===== config.mk =====
export PLATFORM = asap7
export DESIGN_NAME = fft_output_serializer
export DESIGN_NICKNAME = d
export VERILOG_FILES = /design/src/rtl/fft_pkg.sv /design/src/rtl/fft_frame_buffer.sv /design/src/rtl/fft_output_serializer.sv
export SDC_FILE = /design/constraint.sdc
export NUM_CORES = 1
export LEC_CHECK = 0
export ABC_AREA = 1
export BUFFER_PORTS_ARGS = -buffer_cell BUFx2_ASAP7_75t_R
export CAP_MARGIN = 40
export CORE_MARGIN = 1
export CORE_UTILIZATION = 35
export CORNER = BC
export DETAILED_ROUTE_END_ITERATION = 16
export PLACE_DENSITY = 0.65
export SLEW_MARGIN = 20
export SYNTH_ARGS = -nofsm -noshare
export SYNTH_HDL_FRONTEND = slang
export SYNTH_SLANG_ARGS = --single-unit

===== constraint.sdc =====
# times in ps, capacitances in fF
create_clock -name clk -period 590 [get_ports clk]
set_input_delay 88.5 -clock clk [delete_from_list [all_inputs] [get_ports clk]]
set_output_delay 88.5 -clock clk [all_outputs]
set_load 0.5 [all_outputs]

===== src/rtl/fft_pkg.sv =====
// Shared FFT definitions.
//   N_POINTS / LOG2_N : transform size and bin-index width
//   fft_state_e       : serializer state encoding (IDLE, STREAM)
//   ST_IDLE/ST_STREAM : plain-vector aliases of the state encoding
//   bitrev5()         : 5-bit index bit reversal (Stage5 order -> bin order)
package fft_pkg;

  localparam int N_POINTS = 32;
  localparam int LOG2_N   = 5;

  typedef enum logic [0:0] {
    IDLE   = 1'b0,
    STREAM = 1'b1
  } fft_state_e;

  localparam logic [0:0] ST_IDLE   = 1'b0;
  localparam logic [0:0] ST_STREAM = 1'b1;

  function automatic logic [LOG2_N-1:0] bitrev5(input logic [LOG2_N-1:0] idx);
    logic [LOG2_N-1:0] r;
    for (int b = 0; b < LOG2_N; b++) r[b] = idx[LOG2_N-1-b];
    return r;
  endfunction

endpackage


===== src/rtl/fft_frame_buffer.sv =====
// 32-entry complex frame store.
//   clk          : rising-edge clock
//   we           : load all 32 entries at once from the two buses
//   wr_real_bus  : entry k real at [k*DATA_WIDTH +: DATA_WIDTH]
//   wr_imag_bus  : entry k imaginary, same packing
//   rd_addr      : combinational read index
//   rd_real/imag : entry at rd_addr
// No reset: contents are only observed after a load.
module fft_frame_buffer
  import fft_pkg::*;
#(
  parameter int DATA_WIDTH = 8
) (
  input  logic                           clk,
  input  logic                           we,
  input  logic [N_POINTS*DATA_WIDTH-1:0] wr_real_bus,
  input  logic [N_POINTS*DATA_WIDTH-1:0] wr_imag_bus,
  input  logic [LOG2_N-1:0]              rd_addr,
  output logic [DATA_WIDTH-1:0]          rd_real,
  output logic [DATA_WIDTH-1:0]          rd_imag
);

  // Packed layout matches the bus packing, so a whole-frame load is a
  // plain vector copy.
  logic [N_POINTS-1:0][DATA_WIDTH-1:0] mem_re;
  logic [N_POINTS-1:0][DATA_WIDTH-1:0] mem_im;

  always_ff @(posedge clk) begin
    if (we) begin
      mem_re <= wr_real_bus;
      mem_im <= wr_imag_bus;
    end
  end

  assign rd_real = mem_re[rd_addr];
  assign rd_imag = mem_im[rd_addr];

endmodule


===== src/rtl/fft_output_serializer.sv =====
// Captures a parallel 32-point Stage5 result and streams it one bin per
// valid/ready handshake.
//   clk, reset        : rising-edge clock, synchronous active-high reset
//   stage5_finish     : one-cycle pulse, Stage5 buses valid this cycle
//   stage5_real_bus   : out k real at [k*DATA_WIDTH +: DATA_WIDTH]
//   stage5_imag_bus   : out k imaginary, same packing
//   out_valid/ready   : stream handshake
//   out_real/imag     : streamed sample (zero while idle)
//   out_index         : bin number, out_last marks bin 31
//   busy              : a frame is held / streaming
//   overflow          : one-cycle pulse, an incoming frame was dropped
// Build option: define FFT_OUT_BITREV_EN to read the buffer at bitrev5(cnt)
// (natural-order bins from bit-reversed Stage5 outputs); otherwise the
// buffer is read straight at cnt.
// INTEGER/FRACTION describe the fixed-point format only; data passes
// through untouched.
module fft_output_serializer
  import fft_pkg::*;
#(
  parameter int DATA_WIDTH = 8,
  parameter int INTEGER    = 4,
  parameter int FRACTION   = 4
) (
  input  logic                    clk,
  input  logic                    reset,
  input  logic                    stage5_finish,
  input  logic [32*DATA_WIDTH-1:0] stage5_real_bus,
  input  logic [32*DATA_WIDTH-1:0] stage5_imag_bus,
  output logic                    out_valid,
  input  logic                    out_ready,
  output logic [DATA_WIDTH-1:0]   out_real,
  output logic [DATA_WIDTH-1:0]   out_imag,
  output logic [4:0]              out_index,
  output logic                    out_last,
  output logic                    busy,
  output logic                    overflow
);

  localparam logic [LOG2_N-1:0] LAST_BIN = LOG2_N'(N_POINTS - 1);

  // Format metadata sanity hook; no hardware depends on it.
  if (INTEGER + FRACTION > DATA_WIDTH) begin : g_fmt_wider_than_word
  end

  logic [0:0]            state;
  logic [LOG2_N-1:0]     cnt;
  logic [LOG2_N-1:0]     rd_addr;
  logic [DATA_WIDTH-1:0] rd_real;
  logic [DATA_WIDTH-1:0] rd_imag;
  logic                  hs;
  logic                  hs_last;
  logic                  capture;

  assign hs      = out_valid & out_ready;
  assign hs_last = hs & (cnt == LAST_BIN);
  // A new frame is accepted when idle, or exactly as the final bin leaves
  // (back-to-back frames without a bubble). Reset wins over a same-cycle pulse.
  assign capture = stage5_finish & ~reset & ((state == ST_IDLE) | hs_last);

`ifdef FFT_OUT_BITREV_EN
  assign rd_addr = bitrev5(cnt);
`else
  assign rd_addr = cnt;
`endif

  fft_frame_buffer #(
    .DATA_WIDTH (DATA_WIDTH)
  ) u_buf (
    .clk         (clk),
    .we          (capture),
    .wr_real_bus (stage5_real_bus),
    .wr_imag_bus (stage5_imag_bus),
    .rd_addr     (rd_addr),
    .rd_real     (rd_real),
    .rd_imag     (rd_imag)
  );

  always_ff @(posedge clk) begin
    if (reset) begin
      state    <= ST_IDLE;
      cnt      <= '0;
      overflow <= 1'b0;
    end else begin
      overflow <= 1'b0;
      case (state)
        ST_IDLE: begin
          if (stage5_finish) begin
            state <= ST_STREAM;
            cnt   <= '0;
          end
        end
        default: begin
          if (hs) begin
            if (cnt == LAST_BIN) begin
              cnt   <= '0;
              state <= stage5_finish ? ST_STREAM : ST_IDLE;
            end else begin
              cnt <= cnt + 1'b1;
            end
          end
          // Any pulse that is not the seamless hand-over drops the new frame.
          if (stage5_finish && !hs_last) overflow <= 1'b1;
        end
      endcase
    end
  end

  // Buffer contents are undefined until the first capture, so data is
  // gated to zero outside STREAM.
  assign out_valid = (state == ST_STREAM);
  assign busy      = out_valid;
  assign out_index = cnt;
  assign out_last  = out_valid & (cnt == LAST_BIN);
  assign out_real  = out_valid ? rd_real : '0;
  assign out_imag  = out_valid ? rd_imag : '0;

endmodule


==> results of run 1 <==
## power by group through the flow
stage	registers, mW	clock network, mW	logic [mW]
5_1_grt	1.85	1.13	1.14
3_3_place_gp	1.88	0	1.07
2_1_floorplan	1.86	0	0.913
3_5_place_dp	1.88	0	1.08
4_1_cts	1.84	1.09	1.08
6_report	1.84	1.08	1.08
## cells by family (layout without fill, tap and decap cells)
kind of cell / after synthesis / count (layout) / synth area share, %
buffers and inverters: 1037 / 1472 / 14.02
AO/OA/AOI/OAI: 1250 / 1250 / 33.89
AND/OR/NAND/NOR: 669 / 669 / 14.82
flip-flops: 519 / 519 / 37.27
## final timing paths
path | from | to | cells after the start
setup / recovery | out_index[1] | out_real[5] | 9
hold / removal | stage5_imag_bus[113] | u_buf.mem_im[113] | 3
setup reg to reg | out_index[3] | u_buf.mem_im[238] | 9
hold reg to reg | u_buf.mem_re[6] | u_buf.mem_re[6] | 2
## metrics by stage
step	worst slack, ps	area [um^2]	utilization, %	hold WS (ps)
global placement	165.1	440.0	38.32	42.64
global route	44.90	457.3	39.83	9.478
finish	57.30	457.3	39.83	15.29
floorplan	300.0	406.0	-	41.59
CTS	62.53	456.4	39.75	0.1754
detailed placement	168.9	442.6	38.54	42.72
## area by class of cell
| type | count | share of cell area [%] |
|---|---|---|
| repair buffers | 621 | 11.03 |
| well taps | 313 | 1.996 |
| multi-input cells | 1919 | 43.32 |
| clock inverters | 15 | 0.4559 |
| inverters | 795 | 7.639 |
| clock buffers | 41 | 2.452 |
| flip-flops and latches | 519 | 33.11 |
## sequential cells by signal, indices dropped and copies added, names as in the netlist
signal / count
overflow: 1
u_buf.mem_re: 256
u_buf.mem_im: 256
out_index: 5
busy: 1
## per-layer routing
layer  GRT usage (%)  vias up  share of wire [%]
M1                 -    11540                  -
M7                 0        -                  0
M2             23.56    15650                 39
M5             2.260        2                3.9
M4             3.445      346                 11
M3             19.65     1600                 46
M6                 0        0                  0
## cell usage after synthesis
cell type	instances	share of area, %
DFFHQNx1	519	37
NOR2x1	162	3.5
OA211x2	2	0.057
NOR3x1	21	0.83
INVx4	1	0.022
BUFx6f	24	0.86
NAND2x1	464	10
OAI22x1	15	0.54
AND2x2	19	0.41
BUFx2	138	2.5
OAI21x1	691	20
AND3x1	2	0.043
BUFx4	4	0.10
BUFx4f	4	0.11
OA21x2	4	0.10
BUFx5	4	0.11
INVx1	793	8.5
BUFx12f	7	0.45
AO21x1	332	7.2
AOI211x1	19	0.82
BUFx3	61	1.3
AOI21x1	187	5.4
AND3x4	1	0.050
INVx3	1	0.018
## worst max-delay path: stages (launching register included)
cell	delay, ps
DFFHQNx2	97
NOR2x2	57
BUFx6f	34
AOI21x1	25
NAND2x1	12
OAI21x1	11
NOR2x1	13
OAI21x1	14
AOI21x1	14
BUFx2	20
## cell usage in the layout, fill, tap and decap left out, drive strengths merged
cell type,netlist,routed
AOI211,19,19
OA21,4,4
AND3,3,3
OAI21,691,691
AND2,19,19
NAND2,464,464
AO21,332,332
BUF,242,662
NOR3,21,21
DFFHQN,519,519
AOI21,187,187
INV,795,807
CKINVDC,0,3
NOR2,162,162
OA211,2,2
OAI22,15,15
==> impl_metrics.yaml, run 1 <==
outcome:
  status: "finished, final reports clean"
die:
  num_rows: 125
  die_w_um: 36.06
  die_y_um: 36.06
  core-area_um2: 1148
  ios: 541
  design.die.area_um2: 1300
  start_util_pct: 35.36
sta:
  fin_crit_sh_pct: 90.29
  period_needed_ps: 532.7
  slew_headroom_pct: 23.75
  finalSetupViolations: 0
  worst_pin_slew_ps: 244.0
  fmax_mhz: 1877
  final_max_slew_viol_count: 0
  finalHoldViolCount: 0
  fin_tns_setup_ps: 0
  grt_setup_unrepaired: "no"
  skew_ps: 13.42
clock_tree:
  cts_buffers: 30
  cts_root_buf: "BUFx8"
  clock_sinks: 519
  cts_tree: "built"
  clk_latency_ps: 86
  htree_levels: 1
  hold_buffers: 7
  cts.reportedPaths.clkPinSlew_ps: 16
  cts_resized: 0
  cts_setup_buffers: 0
  clockBufferDepth: 3
yosys:
  netlist_area_um2: 406.0
  avgSynthCellArea_um2: 0.1168
  yosysUniqueCellTypes: 24
  syn_nets: 3991
  seq_area_frac_synth_pct: 37.27
  synth_cells: 3475
  ys_ff_latch: 519
  ys_warn_count: 1
placed_design:
  gp_congestion: 0.5698
  io_buffers: 540
  place_hpwl_um: 8430
  placed_cells: 4157
global_routing:
  grt_max_degree: 104
  grt_first_pass_wirelength_um: 16030
  grt_pass1_vias: 26420
  grt.total_usage_pct: 10.03
  grt-ovfl-total: 0
routing:
  ant_nets: 0
  dr_wl_m3_um: 5180
  routed_wl_um: 11160
  via_per_inst: 6.899
  m4_length_um: 1196
  drt_iter0_drc: 448
  wl_m2_um: 4345
  drc: 0
  wire_per_inst_um: 2.642
  dr_total_vias: 29140
  dr.pass1.iters: 4
final_layout:
  seqCellArea_um2: 151.4
  layout-drive-gt1-share_pct: 18.36
  multiInputGateArea_um2: 198.1
  areaGrowthSynthToFinish_pct: 12.63
  nNetsFinal: 4402
  fin_cells: 4223
  fill_cells: 5778
  diodes: 0
worst_setup_path:
  critPathKind: "reg2out"
  cp-start-kind: "register"
  cp-end-kind: "output pin"
  cp_max_fo: 31
  worst_ep_required_time_ps: 501
  worstPathArrival_ps: 444
  worst-r2r-setup-slack_ps: 134
power_and_ir_drop:
  sw_frac_of_total_pct: 32.02
  power.share.clock_pct: 27.1
  total_power_mw: 4.000
  p_sw_mw: 1.281
  vdd_drop_max_mv: 3.710
  power_frac_seq_pct: 45.9
  leakage_nw: 252.9
  internal-power_mw: 2.719
  pwr-share-comb_pct: 27.0
  pwr_density_cell_nw_per_um2: 8746
worst_hold_path:
  hp-class: "in2reg"
flow_run:
  drv_cap: 0
(Power assumes the default switching activity.)
==> run 2: changes to the inputs <==
Settings changed: CORE_UTILIZATION 35 to 54, PLACE_DENSITY 0.65 to 0.87.
==> run 2 against run 1 <==
Utilization grew 21 points; count of clock-buffer cells in the layout shrank 2; global-route usage grew 3.5 points; first-iteration DRC count grew 35%; total power shrank 2.8%; critical path type unchanged; critical endpoint is now out_imag[6]; largest power group unchanged.
==> impl_metrics.yaml, run 2 (synthesized netlist as in run 1, its figures left out) <==
sta:
  fin_ws_ps: 62.18
  fin_crit_sh_pct: 89.46
  slew_headroom_pct: 32.27
  grt_setup_unrepaired: "no"
  fmax_mhz: 1895
  finalHoldViolCount: 0
  skew_ps: 8.994
  fin_tns_setup_ps: 0
  period_needed_ps: 527.8
  finalSetupViolations: 0
  worst_pin_slew_ps: 216.7
  final_max_slew_viol_count: 0
worst_setup_path:
  cp-start-kind: "register"
  worst_ep_required_time_ps: 501
  cpPeakStageDelay_ps: 87
  cp-end-kind: "output pin"
  critPathKind: "reg2out"
  cp_max_fo: 67
  cp_cell_sequence: "INVx3 > BUFx6f > BUFx16f > AO21x1 > NOR2x1 > OAI21x1 > NOR2x1 > OAI21x1 > AOI21x1 > BUFx2"
  cp_slowest_cell: "DFFHQNx2"
  worstPathArrival_ps: 439
clock_tree:
  cts.reportedPaths.clkPinSlew_ps: 21
  clockBufferDepth: 3
  clock_sinks: 519
  cts_setup_buffers: 0
  hold_buffers: 0
  cts_resized: 0
  htree_levels: 1
  cts_tree: "built"
  cts_buffers: 27
  cts_root_buf: "BUFx8"
  clk_latency_ps: 77
power_and_ir_drop:
  vdd_drop_max_mv: 6.167
  leakage_nw: 247.9
  pwr_density_cell_nw_per_um2: 8626
routing:
  drt_iter0_drc: 604
  ant_nets: 0
  wire_per_inst_um: 2.403
  dr_total_vias: 28970
  drc: 0
  routed_wl_um: 9903
  via_per_inst: 7.030
  dr.pass1.iters: 4
final_layout:
  layout-drive-gt1-share_pct: 17.48
  diodes: 0
  multiInputGateArea_um2: 198.1
  final_common_cell: "INVx1"
  nNetsFinal: 4366
  fill_cells: 3659
  seqCellArea_um2: 151.4
  areaGrowthSynthToFinish_pct: 11.01
  final_cell_mix: "INVx1, OAI21x1, BUFx2"
die:
  core-area_um2: 746.6
  num_rows: 101
  die_y_um: 29.42
  die_w_um: 29.42
  design.die.area_um2: 865.6
  start_util_pct: 54.39
  ios: 541
global_routing:
  grt_use_m2_pct: 31.75
  grt_pass1_vias: 26950
  gr-usage-m4_pct: 3.792
  grt_use_m3_pct: 26.95
  grt.total_usage_pct: 13.50
  grt_first_pass_wirelength_um: 14740
  grt-ovfl-total: 0
  gr-max-usage-layer: "M2"
  grt_max_degree: 109
worst_hold_path:
  hp-class: "in2reg"
placed_design:
  io_buffers: 540
  place_hpwl_um: 7318
  dp_slack_ps: 166.0
  gp_congestion: 0.5863
flow_run:
  drv_cap: 0
outcome:
  status: "finished, final reports clean"
run 2: cell count changes in the layout (fill, tap and decap cells not counted), sizes merged:
cell | before | now
BUF | 662 | 627
CKINVDC | 3 | 1
INV | 807 | 802
run 2: per-layer routing:
metal / vias up / wire length, um
M3: 2084 / 4654
M4: 371 / 1363
M2: 15050 / 3411
M6: 2 / 3
M1: 11460 / -
M7: - / 0
M5: 6 / 470
run 2: worst paths after layout:
kind	start	end	slack, ps	cells past startpoint
setup / recovery	out_index[1]	out_imag[6]	62	10
hold / removal	stage5_real_bus[37]	u_buf.mem_re[37]	19	3
setup reg to reg	out_index[2]	u_buf.mem_re[23]	122	9
hold reg to reg	u_buf.mem_im[128]	u_buf.mem_im[128]	43	2
run 2: cell type report:
cell class                 instances  area share (%)
clock buffer                      39           2.271
clock inverter                     8          0.2394
inverter                         795           7.750
multi-input combinational       1919           43.95
tap                              253           1.637
timing repair buffer             588           10.56
sequential                       519           33.59
run 2: metrics by stage:
stage               instances  util, %  hold slack [ps]  instance area [um^2]  power [mW]
global placement         4066    58.52            42.58                 436.9       2.920
finish                   4121    60.37            19.49                 450.8       3.888
detailed placement       4073    58.82            42.97                 439.1       2.939
CTS                      4120    60.33            15.75                 450.4       3.889
global route             4121    60.37            14.43                 450.8       3.986
floorplan                3475        -            41.59                 406.0       2.773
run 2: critical path: cells and delay by family (launching register included):
kind | cells | cell delay [ps]
buffers and inverters | 4 | 103
AO/OA/AOI/OAI | 4 | 76
AND/OR/NAND/NOR | 2 | 28
flip-flops | 1 | 87
run 2: power by group:
part	total (mW)	switching [mW]	internal, mW
Sequential	1.83	0.123	1.71
Combinational	1.07	0.626	0.446
Clock	0.982	0.484	0.498
Total	3.89	1.23	2.66
